==> config.mk <==
export PLATFORM = ihp-sg13g2
export DESIGN_NAME = du_register_way0
export DESIGN_NICKNAME = d
export VERILOG_FILES = /design/src/rtl/du_pkg.sv /design/src/rtl/du_slot.sv /design/src/rtl/du_register_way0.sv
export SDC_FILE = /design/constraint.sdc
export NUM_CORES = 1
export LEC_CHECK = 0
export CAP_MARGIN = 20
export CORE_ASPECT_RATIO = 1.2
export CORE_MARGIN = 17
export CORE_UTILIZATION = 40
export DETAILED_ROUTE_END_ITERATION = 10
export DONT_BUFFER_PORTS = 1
export HOLD_SLACK_MARGIN = 0.12
export PLACE_DENSITY_LB_ADDON = 0.1
export SLEW_MARGIN = 0
export SYNTH_ARGS = -nofsm -noshare
export SYNTH_HDL_FRONTEND = slang
export SYNTH_HIERARCHICAL = 1
export SYNTH_SLANG_ARGS = --single-unit
==> constraint.sdc <==
create_clock -name clk -period 2.75 [get_ports clk]
set_clock_uncertainty 0.2 [all_clocks]
set_input_delay 0.55 -clock clk [delete_from_list [all_inputs] [get_ports clk]]
set_output_delay 0.55 -clock clk [all_outputs]
set_load 0.05 [all_outputs]
==> src/rtl/du_pkg.sv <==
// Decode-to-execute way0 register types: packet layout, occupancy states, field widths.
// Field widths here fix the packet layout; the top-level parameters must agree with them.
package du_pkg;

    localparam int DU_XLEN     = 64;
    localparam int DU_PC_W     = 32;
    localparam int DU_PID_W    = 2;
    localparam int DU_RD_W     = 5;
    localparam int DU_OPCODE_W = 7;
    localparam int DU_FUNCT3_W = 3;
    localparam int DU_FUNCT7_W = 7;
    localparam int DU_SHAMT_W  = 6;

    typedef struct packed {
        logic [DU_RD_W-1:0]     rd_addr;
        logic                   rd_we;
        logic [DU_PC_W-1:0]     inst_addr;
        logic [DU_XLEN-1:0]     rs1_data;
        logic [DU_XLEN-1:0]     rs2_data;
        logic [DU_XLEN-1:0]     imm;
        logic [DU_OPCODE_W-1:0] op_code;
        logic [DU_FUNCT3_W-1:0] funct3;
        logic [DU_FUNCT7_W-1:0] funct7;
        logic [DU_SHAMT_W-1:0]  shamt;
        logic [DU_PID_W-1:0]    pid;
    } du_payload_t;

    localparam int DU_PAYLOAD_W = $bits(du_payload_t);

    // Encoding doubles as the held-packet count.
    typedef enum logic [1:0] {
        EMPTY = 2'd0,
        ONE   = 2'd1,
        FULL  = 2'd2
    } du_state_e;

endpackage

==> src/rtl/du_slot.sv <==
// Load-enabled payload register; one-cycle latency, no flow control of its own.
module du_slot #(
    parameter int W = 1
) (
    input  logic         clk,
    input  logic         rst_n,
    input  logic         i_ld,
    input  logic [W-1:0] i_d,
    output logic [W-1:0] o_q
);

    logic [W-1:0] r_q;

    always_ff @(posedge clk or negedge rst_n) begin
        if (!rst_n) begin
            r_q <= '0;
        end else if (i_ld) begin
            r_q <= i_d;
        end
    end

    assign o_q = r_q;

endmodule

==> src/rtl/du_register_way0.sv <==
// 2-entry in-order skid buffer between decode and execute; 1-cycle latency when empty.
// valid_o/ready_o come from registered state only, so the skid slot absorbs a late stall.
module du_register_way0
    import du_pkg::*;
#(
    parameter int XLEN  = 64,
    parameter int PC_W  = 32,
    parameter int PID_W = 2
) (
    input  logic        clk,
    input  logic        rst_n,
    input  logic        flush_i,
    input  logic        valid_i,
    output logic        ready_o,
    input  du_payload_t du_pkt_i,
    output logic        valid_o,
    input  logic        ready_i,
    output du_payload_t du_pkt_o,
    output logic [1:0]  occupancy_o
);

    if (XLEN != DU_XLEN || PC_W != DU_PC_W || PID_W != DU_PID_W) begin : g_width_mismatch
        $error("du_register_way0 parameters disagree with du_pkg field widths");
    end

    du_state_e   r_state;
    du_state_e   w_state_nxt;
    logic        w_push;
    logic        w_pop;
    logic        w_main_ld;
    logic        w_skid_ld;
    du_payload_t w_main_d;
    du_payload_t w_main_q;
    du_payload_t w_skid_q;

    assign valid_o     = (r_state != EMPTY);
    assign ready_o     = (r_state != FULL);
    assign occupancy_o = r_state;
    assign w_push      = valid_i && ready_o;
    assign w_pop       = valid_o && ready_i;

    always_comb begin
        w_state_nxt = r_state;
        w_main_ld   = 1'b0;
        w_skid_ld   = 1'b0;
        w_main_d    = du_pkt_i;
        case (r_state)
            EMPTY: begin
                if (w_push) begin
                    w_main_ld   = 1'b1;
                    w_state_nxt = ONE;
                end
            end
            ONE: begin
                if (w_push && w_pop) begin
                    w_main_ld = 1'b1;
                end else if (w_push) begin
                    w_skid_ld   = 1'b1;
                    w_state_nxt = FULL;
                end else if (w_pop) begin
                    w_state_nxt = EMPTY;
                end
            end
            FULL: begin
                // ready_o is low here, so only the skid-to-main advance can occur.
                if (w_pop) begin
                    w_main_ld   = 1'b1;
                    w_main_d    = w_skid_q;
                    w_state_nxt = ONE;
                end
            end
            default: begin
                w_state_nxt = EMPTY;
            end
        endcase
        // Flush wins over everything; stale payload is left behind, only state empties.
        if (flush_i) begin
            w_state_nxt = EMPTY;
            w_main_ld   = 1'b0;
            w_skid_ld   = 1'b0;
        end
    end

    always_ff @(posedge clk or negedge rst_n) begin
        if (!rst_n) begin
            r_state <= EMPTY;
        end else begin
            r_state <= w_state_nxt;
        end
    end

    du_slot #(.W(DU_PAYLOAD_W)) u_main (
        .clk   (clk),
        .rst_n (rst_n),
        .i_ld  (w_main_ld),
        .i_d   (w_main_d),
        .o_q   (w_main_q)
    );

    du_slot #(.W(DU_PAYLOAD_W)) u_skid (
        .clk   (clk),
        .rst_n (rst_n),
        .i_ld  (w_skid_ld),
        .i_d   (du_pkt_i),
        .o_q   (w_skid_q)
    );

    assign du_pkt_o = w_main_q;

endmodule

=== Yosys cells after proc, flatten, opt, wreduce, memory -nomap -nowiden ===
Cells that the tools add are included.

* Eq/ne operators: 7
* Mux-type cells: 17
* Reduce and logical (&&, ||, !) cells: 6

{| class="wikitable"
|+ Operators with widths
! kind !! count
|-
| $mux W255 || 2
|-
| $mux W2 || 6
|-
| $ne A3 B3 Y1 const B || 3
|-
| $mux W1 || 7
|-
| $pmux W2 S3 || 1
|-
| $ne A4 B4 Y1 const B || 1
|-
| $reduce_and A4 Y1 || 1
|-
| $logic_and A1 B1 Y1 || 3
|-
| $pmux W1 S3 || 1
|-
| $eq A2 B1 Y1 const B || 1
|-
| $eq A2 B2 Y1 const B || 1
|-
| $logic_not A2 Y1 || 1
|-
| $ne A2 B2 Y1 const B || 1
|-
| $reduce_bool A2 Y1 || 1
|}

* Register bits after elaboration: 512
* Bits of input ports: 260
* Output and inout port bits: 259
* Logic and storage cells: 33

=== Longest topological paths before layout ===
Gate-level depths: netlist of run 1.

* Depth after elaboration: 7
* Mapped depth: 9

=== Cells and area by module ===
Netlist of run 1, hierarchy kept.

{| class="wikitable"
|+ By module, submodules not included
! module !! times used !! cells each !! area an instance (um^2)
|-
| du_slot || 2 || 539 || 18434.3
|-
| du_register_way0 || 1 || 300 || 6067.4
|}

=== Worst setup path after synthesis of run 1 ===
No wires, ideal clock.

* Path type: input to register
* Start: in ready_i
* End: reg u_main.r_q[100], in the netlist u_main/o_q[100]
* Data arrival time: 1.525 ns
* Required time: 2.427 ns
* Setup slack: 0.901 ns
* Stages on the path: 9
* Buffers on the path: 5
* Cells stage by stage: nand3b_1 buf_4 buf_8 o21ai_1 nor2b_1 buf_16 buf_16 buf_16 mux2_1

* Word-level cells in the longest chain between the ends: 5
* Elaborated cells between the ends (all ways): 8
* Those cells by class: 6 x mux; 2 x reduce/logical

{| class="wikitable"
|+ Ends and longest elaborated chain
! element !! RTL line !! source
|-
| from (decl) || du_register_way0.sv:17 || <nowiki>input logic ready_i,</nowiki>
|-
| $logic_and A1 B1 Y1 * || du_register_way0.sv:40 || <nowiki>assign w_pop = valid_o && ready_i;</nowiki>
|-
| $logic_and A1 B1 Y1 || du_register_way0.sv:55 || <nowiki>if (w_push && w_pop) begin</nowiki>
|-
| $mux W1 || du_register_way0.sv:55 ||
|-
| $pmux W1 S3 * || du_register_way0.sv:47 || <nowiki>case (r_state)</nowiki>
|-
| $mux W1 * || du_register_way0.sv:77 || <nowiki>if (flush_i) begin</nowiki>
|-
| named net w_main_ld || du_register_way0.sv:30 || <nowiki>logic w_main_ld;</nowiki>
|-
| to (signal assigned) || du_slot.sv:18 || <nowiki>r_q <= i_d;</nowiki>
|-
| to (decl) || du_slot.sv:12 || <nowiki>logic [W-1:0] r_q;</nowiki>
|}

The timed path passes the listed nets; every way through them passes the cells marked *.
A chain may end at the register's enable or synchronous reset.

==> results.tsv, run 1 <==
stage	metric	value	unit
floorplan	die_w	333	um
floorplan	tap_cells	0	
critical_path	r2r_end	u_skid/o_q[109]	
sta	setup_total_negative_slack	-28.16	ns
critical_path	startpoint_type	input port	
sta	hold-worst-slack	0.115	ns
drt	wirelength_metal2	41200	um
final_layout	finish.cell_count_without_fillers	1861	
floorplan	die-height	393	um
drt	via_per_inst	6.78	
clock_tree	clockBufferDepth	3	
floorplan	floorplan.rows	94	
min_path	timing.hold.worst_path_depth	1	
clock_tree	post_cts_resized	0	
sta	drv_fanout	3	
clock_tree	clk_pin_slew	0.02	ns
drt	remaining_drc_errors	0	
final_layout	layout.cells.most_common	mux2_1	
critical_path	critical_path_peak_fanout	503	
global_routing	global_route.usage.total	8.87	%
critical_path	worstPathRequired	2.25	ns
critical_path	critPathCaptureType	asynchronous set/reset pin	
critical_path	regToRegSetupSlack	0.37	ns
critical_path	criticalPathCategory	in2async	
floorplan	design.core.area	106000	um2
critical_path	arr_time_crit_path	2.46	ns
min_path	hold-path-endpoint	u_skid/o_q[201]	
placement	detailedPlacementHpwl	60400	um
final_layout	layout.nets	2123	
floorplan	die_area	131000	um2
pwr	switching_power	0.00474	W
placement	gp_congestion	0.588	
final_layout	antenna_cells	0	
final_layout	commonest_cells_after_routing_fill_and_taps_aside	766 x mux2_1, 512 x dfrbpq_1, 343 x dlygate4sd3_1, 125 x buf_1, 81 x buf_16	
global_routing	grt_max_degree	513	
global_routing	first_global_vias	14300	
status	status	finished with violations	
synth	postSynthNetCount	1638	
pwr	clockPowerShare	28.6	%
drt	detail_route.wirelength	91400	um
clock_tree	h_tree_level_count	4	
min_path	min-delay-path-class	reg2reg	
clock_tree	cts_tree	built	
critical_path	r2r_start	occupancy_o[0]	
drt	drt_wl_cell	49.1	um
sta	slew_headroom	-19.1	%
placement	placed_cells_incl_taps	1436	
critical_path	timing.critical_path.slowest_stage_cell	buf_8	
critical_path	critPathBufInv	1	
critical_path	rr_worst_depth	8	
final_layout	area.growth.synth_to_final	15.5	%
synth	ys_types	12	
pwr	swShare	20.7	%
floorplan	num_io_pins	519	
clock_tree	worstSkewPairLatency	0.33	ns
synth	post_synth_inst_count	1378	
global_routing	antenna_found_initial	0	
pwr	comb_power_share	8.9	%
critical_path	path_delay_family	buffers and inverters	
final_layout	fraction_of_final_layout_cells_with_drive_strength_greater_than_1	5.48	%
pwr	seq_power_share	62.5	%
floorplan	starting_density	40.5	%
run	reported_max_cap_violation_count	1	
synth	synth.yosys.warnings	5	
critical_path	path_cells	buf_8	
critical_path	critPathMaxStageDelay	0.59	ns
sta	timing.final.crit_share	108	%
drt	metal4WireLength	218	um
synth	avgSynthCellArea	31.2	um2
drt	first_pass_iters	4	
sta	final.setup.worst_slack	-0.211	ns
synth	syn_area	42900	um2
sta	final_period_minus_worst_setup_slack	2.96	ns
drt	dr_wl_metal3	49900	um
placement	io_buffer_count	0	
synth	seq_area_frac_synth	58.4	%
sta	finalSetupViolations	188	
synth	synth_largest_type_area_fraction	58.4	%
clock_tree	clockRootBuffer	buf_16	
synth	synthTopCellsByArea	dfrbpq_1 58%, mux2_1 32%, buf_16 8.8%	
drt	drtIter0Drc	510	
drt	via_count	12600	
sta	worst_pin_slew	2.99	ns
drt	antenna_violating_nets_post_route	0	
sta	timing_max_transition_violations_final	254	
min_path	worstHoldStart	u_skid/o_q[201]	
pwr	totalPowerFinal	0.0229	W
critical_path	critPathLaunch	rst_n	
clock_tree	clock_sinks	512	
pwr	power.density_cell_area	461	nW/um2
sta	hold_violations	0	
synth	ys_ff_latch	512	
synth	netlist.top_cell.by_area	dfrbpq_1	
sta	timing.fmax	338	MHz
global_routing	first_pass_grt_wire_length	128000	um
pwr	p_leak	4010	nW
pwr	peakVddDrop	6740	uV
clock_tree	numCtsBuffers	81	
global_routing	grt_remaining_overflow	0	
status	failed_checks	max-capacitance violations, max-fanout violations, max-slew violations, negative setup slack	
pwr	intPower	0.0181	W
==> cell usage after synthesis <==
cell type	n
or2_1	3
mux2_1	766
buf_16	83
buf_4	3
a21oi_1	2
nand3b_1	2
nand2b_1	2
o21ai_1	1
dfrbpq_1	512
buf_8	1
nor2b_1	2
nor2_1	1
==> sequential cells by signal, summed over array words and instances, names as in the netlist <==
signal	count
occupancy_o	2
u_main/o_q	255
u_skid/o_q	255
==> worst max path at each step <==
| stage | to | slack (ns) | cells after the start |
|---|---|---|---|
| 6_report | u_main/o_q[107] | -0.21 | 1 |
| 5_1_grt | u_skid/o_q[2] | -0.21 | 1 |
| 4_1_cts | u_skid/o_q[109] | 0.18 | 9 |
| 3_5_place_dp | u_main/o_q[202] | 0.48 | 8 |
| 3_3_place_gp | u_main/o_q[199] | 0.47 | 8 |
| 2_1_floorplan | u_main/o_q[100] | 0.90 | 9 |
==> routing by layer <==
layer,global-route usage (%),share of wire (%),vias up
Metal1,-,-,6387
Metal3,17.1,55,41
Metal4,0.0357,0.24,0
Metal5,0,0,-
Metal2,18.3,45,6197
==> what timing repair did <==
action	CTS	global route
hold buffers	304	39
hold endpoints to repair	257	47
setup buffers	0	0
==> metrics by stage <==
| step | util [%] | setup slack, ns | instance area, um2 |
|---|---|---|---|
| global placement | 38.0 | 0.467 | 40300 |
| floorplan | - | 0.901 | 42900 |
| CTS | 46.1 | 0.178 | 48900 |
| global route | 46.7 | -0.205 | 49600 |
| detailed placement | 38.0 | 0.480 | 40300 |
| finish | 46.7 | -0.211 | 49600 |
==> area by class of cell <==
cell class	instances	area, um2
sequential	512	25100
timing repair buffer	489	6800
clock buffer	81	3670
multi-input combinational	779	14000
fill	5622	56500
==> kinds of logic (layout without fill, tap and decap cells) <==
family	Yosys count	in the layout	synth area share (%)
AND/OR/NAND/NOR	10	10	0.224
flip-flops	512	512	58.4
multiplexers	766	766	32.4
AO/OA/AOI/OAI	3	3	0.0634
buffers and inverters	87	570	8.92
==> power groups by stage <==
stage / sequential (W) / clock, W / combinational, W
floorplan: 0.0139 / 0 / 0.00130
global placement: 0.0143 / 0 / 0.00128
detailed placement: 0.0143 / 0 / 0.00132
CTS: 0.0143 / 0.00661 / 0.00188
global route: 0.0145 / 0.00690 / 0.00219
finish: 0.0143 / 0.00654 / 0.00203
Power figures use the tool's default switching activity.
==> run 2, diff against run 1 <==
--- a/config.mk
+++ b/config.mk
@@ -9,6 +9,7 @@
 export CORE_ASPECT_RATIO = 1.2
 export CORE_MARGIN = 17
 export CORE_UTILIZATION = 40
+export CTS_BUF_LIST = sg13g2_buf_4 sg13g2_buf_8
 export DETAILED_ROUTE_END_ITERATION = 10
 export DONT_BUFFER_PORTS = 1
 export HOLD_SLACK_MARGIN = 0.12
==> run 2 against run 1 <==
Against the previous run: the run ends with max-fanout violations unresolved; count of clock-buffer cells in the layout up 16; core utilization fell by 0.34 points; first-iteration DRC count rose by 14%; sequential power hardly changed; via count rose by 1.6%; cell count increased by 4.4%; global-route usage grew 0.093 points; design area decreased by 0.72%; critical path depth increased by 8; routed wire length grew 0.54%; largest cell class unchanged.
==> results.tsv, run 2 (synthesis results as in run 1) <==
stage	metric	value	unit	change
status	status	finished with violations		unchanged
status	failed_checks	max-fanout violations		was max-capacitance violations, max-fanout violations, max-slew violations, negative setup slack
final_layout	commonest_cells_after_routing_fill_and_taps_aside	766 x mux2_1, 512 x dfrbpq_1, 406 x dlygate4sd3_1, 125 x buf_1, 101 x buf_8		was 766 x mux2_1, 512 x dfrbpq_1, 343 x dlygate4sd3_1, 125 x buf_1, 81 x buf_16
floorplan	die_w	333	um	unchanged
drt	via_count	12800		was 12600
final_layout	fraction_of_final_layout_cells_with_drive_strength_greater_than_1	6.13	%	was 5.48%
clock_tree	clockRootBuffer	buf_8		was buf_16
final_layout	layout.nets	2186		was 2123
critical_path	worstPathRequired	2.81	ns	was 2.25 ns
critical_path	startpoint_type	input port		unchanged
clock_tree	clock_sinks	512		unchanged
critical_path	critPathCaptureType	register		was asynchronous set/reset pin
min_path	min-delay-path-class	in2async		was reg2reg
placement	detailedPlacementHpwl	60400	um	unchanged
sta	hold_violations	0		unchanged
clock_tree	numCtsBuffers	82		was 81
drt	antenna_violating_nets_post_route	0		unchanged
critical_path	r2r_end	u_skid/o_q[91]		was u_skid/o_q[109]
drt	via_per_inst	6.61		was 6.78
sta	timing_max_transition_violations_final	0		was 254
critical_path	critPathLaunch	flush_i		was rst_n
floorplan	design.core.area	106000	um2	unchanged
run	reported_max_cap_violation_count	0		was 1
drt	dr_wl_metal3	49900	um	about the same
floorplan	floorplan.rows	94		unchanged
final_layout	area.growth.synth_to_final	14.6	%	was 15.5%
floorplan	die-height	393	um	unchanged
sta	setup_repair_after_global_routing_missed_its_margin	no		
placement	gp_congestion	0.588		unchanged
final_layout	antenna_cells	0		unchanged
global_routing	grt_remaining_overflow	0		unchanged
floorplan	tap_cells	0		unchanged
clock_tree	clockBufferDepth	3		unchanged
sta	drv_fanout	1		was 3
clock_tree	clk_pin_slew	0.03	ns	was 0.02 ns
sta	finalSetupViolations	0		was 188
floorplan	die_area	131000	um2	unchanged
global_routing	grt_max_degree	513		unchanged
critical_path	cp-endpoint	u_skid/o_q[91]		was u_main/o_q[107]
sta	setup_total_negative_slack	0	ns	was -28.16 ns
sta	timing.final.crit_share	93.8	%	was 108%
drt	wirelength_metal2	41600	um	was 41200 um
final_layout	finish.cell_count_without_fillers	1942		was 1861
drt	detail_route.wirelength	91900	um	was 91400 um
global_routing	first_global_vias	14300		about the same
placement	placed_cells_incl_taps	1436		unchanged
global_routing	first_pass_grt_wire_length	129000	um	was 128000 um
global_routing	antenna_found_initial	0		unchanged
critical_path	critical_path_peak_fanout	8		was 503
global_routing	gr-usage-metal2	18.1	%	was 18.3%
critical_path	r2r_start	occupancy_o[0]		unchanged
pwr	peakVddDrop	2990	uV	was 6740 uV
placement	dp_worst_setup_slack	0.480	ns	unchanged
drt	drtIter0Drc	582		was 510
clock_tree	h_tree_level_count	4		unchanged
global_routing	gr-usage-metal3	17.6	%	was 17.1%
sta	timing.fmax	388	MHz	was 338 MHz
sta	final.setup.worst_slack	0.171	ns	was -0.211 ns
sta	final_period_minus_worst_setup_slack	2.58	ns	was 2.96 ns
pwr	power.density_cell_area	417	nW/um2	was 461 nW/um2
pwr	p_leak	4010	nW	about the same
global_routing	grt_busiest_layer	Metal2		unchanged
floorplan	starting_density	40.5	%	unchanged
sta	slew_headroom	73.3	%	was -19.1%
drt	drt_wl_cell	47.3	um	was 49.1 um
placement	io_buffer_count	0		unchanged
global_routing	grtUsagemetal4	0.0162	%	was 0.0357%
drt	metal4WireLength	387	um	was 218 um
clock_tree	cts_tree	built		unchanged
floorplan	num_io_pins	519		unchanged
critical_path	rr_worst_depth	8		unchanged
final_layout	layout.cells.most_common	mux2_1		unchanged
critical_path	criticalPathCategory	in2reg		was in2async
critical_path	regToRegSetupSlack	0.31	ns	was 0.37 ns
clock_tree	worstSkewPairLatency	0.38	ns	was 0.33 ns
global_routing	global_route.usage.total	8.96	%	was 8.87%
sta	worst_pin_slew	0.668	ns	was 2.99 ns
final_layout	final_core_util	46.4	%	was 46.7%
clock_tree	postCtsSetupRepairBufs	0		unchanged
sta	hold-worst-slack	0.108	ns	was 0.115 ns
critical_path	arr_time_crit_path	2.64	ns	was 2.46 ns
drt	remaining_drc_errors	0		unchanged
drt	first_pass_iters	4		unchanged
==> run 2: through the flow <==
| step | power [W] | instance area (um2) |
|---|---|---|
| finish | 0.0205 | 49200 |
| global route | 0.0212 | 49200 |
| CTS | 0.0205 | 47100 |
| detailed placement | 0.0156 | 40300 |
| global placement | 0.0156 | 40300 |
| floorplan | 0.0152 | 42900 |
==> run 2: area by class of cell <==
class	instances	area, um2
Fill cell	5665	56900
Sequential cell	512	25100
Multi-Input combinational cell	779	14000
Timing Repair Buffer	551	7800
Clock buffer	97	2290
Clock inverter	3	23.6
==> run 2: repair_timing <==
action	in CTS	in global routing
resized for setup	0	0
hold buffers	274	132
hold endpoints to repair	257	132
==> run 2: power by group <==
part | switching, W | internal (W) | total, W
logic | 0.000409 | 0.00134 | 0.00174
registers | 0.00198 | 0.0122 | 0.0142
clock network | 0.00197 | 0.00260 | 0.00457
total | 0.00435 | 0.0162 | 0.0205
==> run 2: worst min path at each step <==
stage | end | slack [ns] | depth (start not counted)
after detailed placement | u_skid/o_q[149] | 0.11 | 1
final | u_skid/o_q[98] | 0.11 | 0
after global placement | u_skid/o_q[158] | 0.11 | 1
after global routing | u_main/o_q[146] | 0.12 | 2
after CTS | u_skid/o_q[4] | 0.12 | 1
after floorplan | u_skid/o_q[203] | 0.1 | 1
==> run 2: layer usage <==
metal / up-vias / part of all wire (%)
Metal5: - / 0
Metal4: 0 / 0.42
Metal3: 51 / 54
Metal2: 6251 / 45
Metal1: 6527 / -
==> run 2: worst max-delay path: stages <==
cell and delay [ns]:
dlygate4sd3_1 0.39, or2_1 0.13, nor2_1 0.22, buf_8 0.16, buf_4 0.15, buf_1 0.23
buf_1 0.23, mux2_1 0.20, dlygate4sd3_1 0.37
==> run 3, diff against run 2 <==
--- a/config.mk
+++ b/config.mk
@@ -17,5 +17,4 @@
 export SLEW_MARGIN = 0
 export SYNTH_ARGS = -nofsm -noshare
 export SYNTH_HDL_FRONTEND = slang
-export SYNTH_HIERARCHICAL = 1
 export SYNTH_SLANG_ARGS = --single-unit
==> run 3 against run 2 <==
Against the previous run: worst hold slack improved by 0.0082 ns; critical path type unchanged; routed wire length down 2.0%; the flow still finishes with violations (max-fanout violations); critical endpoint is now u_skid.o_q[105]; register-to-register slack improved by 0.12 ns; via count is 3.1% lower.
==> results.tsv, run 3 <==
stage	metric	value	unit	change
sta	final_period_minus_worst_setup_slack	2.38	ns	was 2.58 ns
critical_path	critPathMaxStageDelay	0.38	ns	was 0.39 ns
drt	first_pass_iters	4		unchanged
sta	setup_total_negative_slack	0	ns	unchanged
floorplan	die-height	386	um	was 393 um
status	failed_checks	max-fanout violations		unchanged
pwr	comb_power_share	8.8	%	was 8.5%
sta	timing.fmax	419	MHz	was 388 MHz
synth	ys_ff_latch	512		unchanged
pwr	clockPowerShare	22.1	%	was 22.3%
floorplan	design.core.area	102000	um2	was 106000 um2
pwr	power.density_cell_area	440	nW/um2	was 417 nW/um2
run	reported_max_cap_violation_count	0		unchanged
drt	via_per_inst	6.77		was 6.61
sta	worst_pin_slew	1.06	ns	was 0.668 ns
critical_path	path_cells	dlygate4sd3_1 > or2_1 > nor2_2 > buf_2 > buf_1 > buf_1 > mux2_1 > dlygate4sd3_1		was dlygate4sd3_1 > or2_1 > nor2_1 > buf_8 > buf_4 > buf_1 > buf_1 > mux2_1 > dlygate4sd3_1
synth	netlist_top_cells_count	765 x mux2_1, 512 x dfrbpq_1, 34 x buf_8		was 766 x mux2_1, 512 x dfrbpq_1, 83 x buf_16
drt	detail_route.wirelength	90000	um	was 91900 um
final_layout	commonest_cells_after_routing_fill_and_taps_aside	765 x mux2_1, 512 x dfrbpq_1, 282 x dlygate4sd3_1, 125 x buf_1, 101 x buf_8		was 766 x mux2_1, 512 x dfrbpq_1, 406 x dlygate4sd3_1, 125 x buf_1, 101 x buf_8
synth	syn_area	41400	um2	was 42900 um2
placement	placed_cells_incl_taps	1448		was 1436
global_routing	first_pass_grt_wire_length	127000	um	was 129000 um
placement	gp_congestion	0.589		was 0.588
floorplan	die_w	328	um	was 333 um
final_layout	layout.nets	2076		was 2186
synth	synth_largest_type_area_fraction	60.6	%	was 58.4%
global_routing	antenna_found_initial	0		unchanged
status	status	finished with violations		unchanged
clock_tree	postCtsSetupRepairBufs	0		unchanged
critical_path	r2r_start	occupancy_o[1]		was occupancy_o[0]
clock_tree	clockBufferDepth	3		unchanged
drt	metal4WireLength	79	um	was 387 um
floorplan	floorplan.rows	92		was 94
floorplan	num_io_pins	519		unchanged
critical_path	worstPathRequired	2.81	ns	about the same
clock_tree	clk_pin_slew	0.03	ns	about the same
drt	via_count	12400		was 12800
drt	wirelength_metal2	38100	um	was 41600 um
pwr	intPower	0.0163	W	was 0.0162 W
min_path	timing.hold.worst_path_depth	1		
critical_path	arr_time_crit_path	2.44	ns	was 2.64 ns
clock_tree	clock_sinks	512		unchanged
global_routing	grt_remaining_overflow	0		unchanged
placement	io_buffer_count	0		unchanged
clock_tree	h_tree_level_count	4		unchanged
final_layout	layout.cells.most_common	mux2_1		unchanged
critical_path	critPathCaptureType	register		unchanged
synth	post_synth_inst_count	1384		was 1378
pwr	peakVddDrop	4090	uV	was 2990 uV
final_layout	design_area	47400	um2	was 49200 um2
synth	postSynthNetCount	1644		was 1638
final_layout	n_fill_cell	5414		was 5665
drt	drt_wl_cell	49.0	um	was 47.3 um
synth	netlist.top_cell.by_area	dfrbpq_1		unchanged
final_layout	area.growth.synth_to_final	14.6	%	about the same
synth	avgSynthCellArea	29.9	um2	was 31.2 um2
min_path	min-delay-path-class	reg2reg		was in2async
clock_tree	worstSkewPairLatency	0.37	ns	was 0.38 ns
final_layout	fraction_of_final_layout_cells_with_drive_strength_greater_than_1	7.31	%	was 6.13%
clock_tree	cts_tree	built		unchanged
floorplan	tap_cells	0		unchanged
synth	most_frequently_used_cell_type_in_the_post_synthesis_netlist	mux2_1		unchanged
pwr	swShare	21.8	%	was 21.2%
floorplan	die_area	127000	um2	was 131000 um2
drt	drtIter0Drc	536		was 582
synth	seq_area_frac_synth	60.6	%	was 58.4%
critical_path	timing.critical_path.slowest_stage_cell	dlygate4sd3_1		unchanged
synth	synth.yosys.warnings	1		was 5
floorplan	starting_density	40.6	%	was 40.5%
critical_path	r2r_end	u_skid.o_q[105]		was u_skid/o_q[91]
sta	setup_repair_after_global_routing_missed_its_margin	no		unchanged
pwr	seq_power_share	69.1	%	was 69.2%
drt	dr_wl_metal3	51800	um	was 49900 um
min_path	hold-path-endpoint	u_skid.o_q[179]		
synth	synthTopCellsByArea	dfrbpq_1 61%, mux2_1 34%, buf_16 2.7%		was dfrbpq_1 58%, mux2_1 32%, buf_16 8.8%
sta	hold_violations	0		unchanged
global_routing	global_route.usage.total	9.13	%	was 8.96%
synth	postSynth.topFlopCell	dfrbpq_1		unchanged
critical_path	startpoint_type	input port		unchanged
pwr	p_leak	3820	nW	was 4010 nW
placement	placed_cell_area	40400	um2	was 40300 um2
final_layout	finish.cell_count_without_fillers	1836		was 1942
global_routing	first_global_vias	14300		about the same
critical_path	critical_path_peak_fanout	8		unchanged
global_routing	grt_max_degree	513		unchanged
sta	slew_headroom	57.5	%	was 73.3%
sta	timing.final.crit_share	86.7	%	was 93.8%
min_path	worstHoldStart	u_skid.o_q[179]		
drt	remaining_drc_errors	0		unchanged
synth	ys_types	18		was 12
critical_path	criticalPathCategory	in2reg		unchanged
clock_tree	clockRootBuffer	buf_8		unchanged
placement	detailedPlacementHpwl	60400	um	about the same
drt	antenna_violating_nets_post_route	0		unchanged
drt	highest_layer	Metal5		was Metal4
critical_path	regToRegSetupSlack	0.43	ns	was 0.31 ns
sta	finalSetupViolations	0		unchanged
critical_path	rr_worst_depth	8		unchanged
sta	timing_max_transition_violations_final	0		unchanged
clock_tree	numCtsBuffers	82		unchanged
pwr	switching_power	0.00455	W	was 0.00435 W
sta	drv_fanout	3		was 1
-- run 3: cell types whose count changed after synthesis, sizes merged, moves of 2 or more --
cell,change
and2,+2
nand3b,-2
buf,+2
nand2b,-2
nand2,+3
-- run 3: cell type report --
type                            count  area, um2  share of cell area, %
Clock inverter                      3       20.0                 0.0421
Sequential cell                   512      25100                   52.9
Timing Repair Buffer              437       5940                   12.5
Clock buffer                       98       2310                   4.87
Multi-Input combinational cell    782      14000                   29.6
Antenna cell                        3       16.3                 0.0344
Inverter                            1       7.26                 0.0153
-- run 3: cell families (layout without fill, tap and decap cells) --
family | after synthesis | in the layout | share of synthesized area, %
AOI/OAI and AO/OA | 5 | 5 | 0.123
buffers and inverters | 90 | 539 | 5.42
DFF | 512 | 512 | 60.6
muxes | 765 | 765 | 33.6
other | 0 | 3 | 0
and+or+nand+nor | 12 | 12 | 0.259
-- run 3: worst max path at each step --
stage | endpoint | from | slack, ns
after detailed placement | u_main.o_q[172] | ready_i | 0.53
final | u_skid.o_q[105] | flush_i | 0.37
after floorplan | u_main.o_q[100] | ready_i | 1.09
after global placement | u_main.o_q[232] | ready_i | 0.52
after CTS | u_skid.o_q[144] | flush_i | 0.43
after global routing | u_skid.o_q[253] | rst_n | 0.11
-- run 3: timing repair --
action,CTS,global route
hold buffers,276,6
resized for setup,0,1
hold endpoints to repair,257,9
endpoints found under the setup margin,0,51
-- run 3: power groups by stage --
stage               combinational, W  clock (W)  sequential [W]
floorplan                    0.00137          0          0.0141
global placement             0.00137          0          0.0145
detailed placement           0.00141          0          0.0145
global route                 0.00199    0.00493          0.0146
CTS                          0.00174    0.00465          0.0145
finish                       0.00184    0.00461          0.0144
-- run 3: per-layer routing --
layer	vias to the layer above	global-route usage [%]
Metal1	6306	-
Metal2	6087	17.3
Metal3	32	18.9
Metal4	2	0
Metal5	-	0
-- run 3: critical path: cells and delay by family --
kind	cells	cell delay, ns
buffers and inverters	5	1.43
AND/OR/NAND/NOR	2	0.24
multiplexers	1	0.22
-- run 3: stage by stage --
stage	util, %	setup slack, ns	power (W)	hold WS (ns)
after floorplan	-	1.09	0.0154	0.0986
after global placement	39.7	0.522	0.0159	0.108
after detailed placement	39.7	0.528	0.0159	0.109
after CTS	46.4	0.427	0.0208	0.120
after global routing	46.6	0.105	0.0215	0.122
final	46.6	0.366	0.0209	0.116
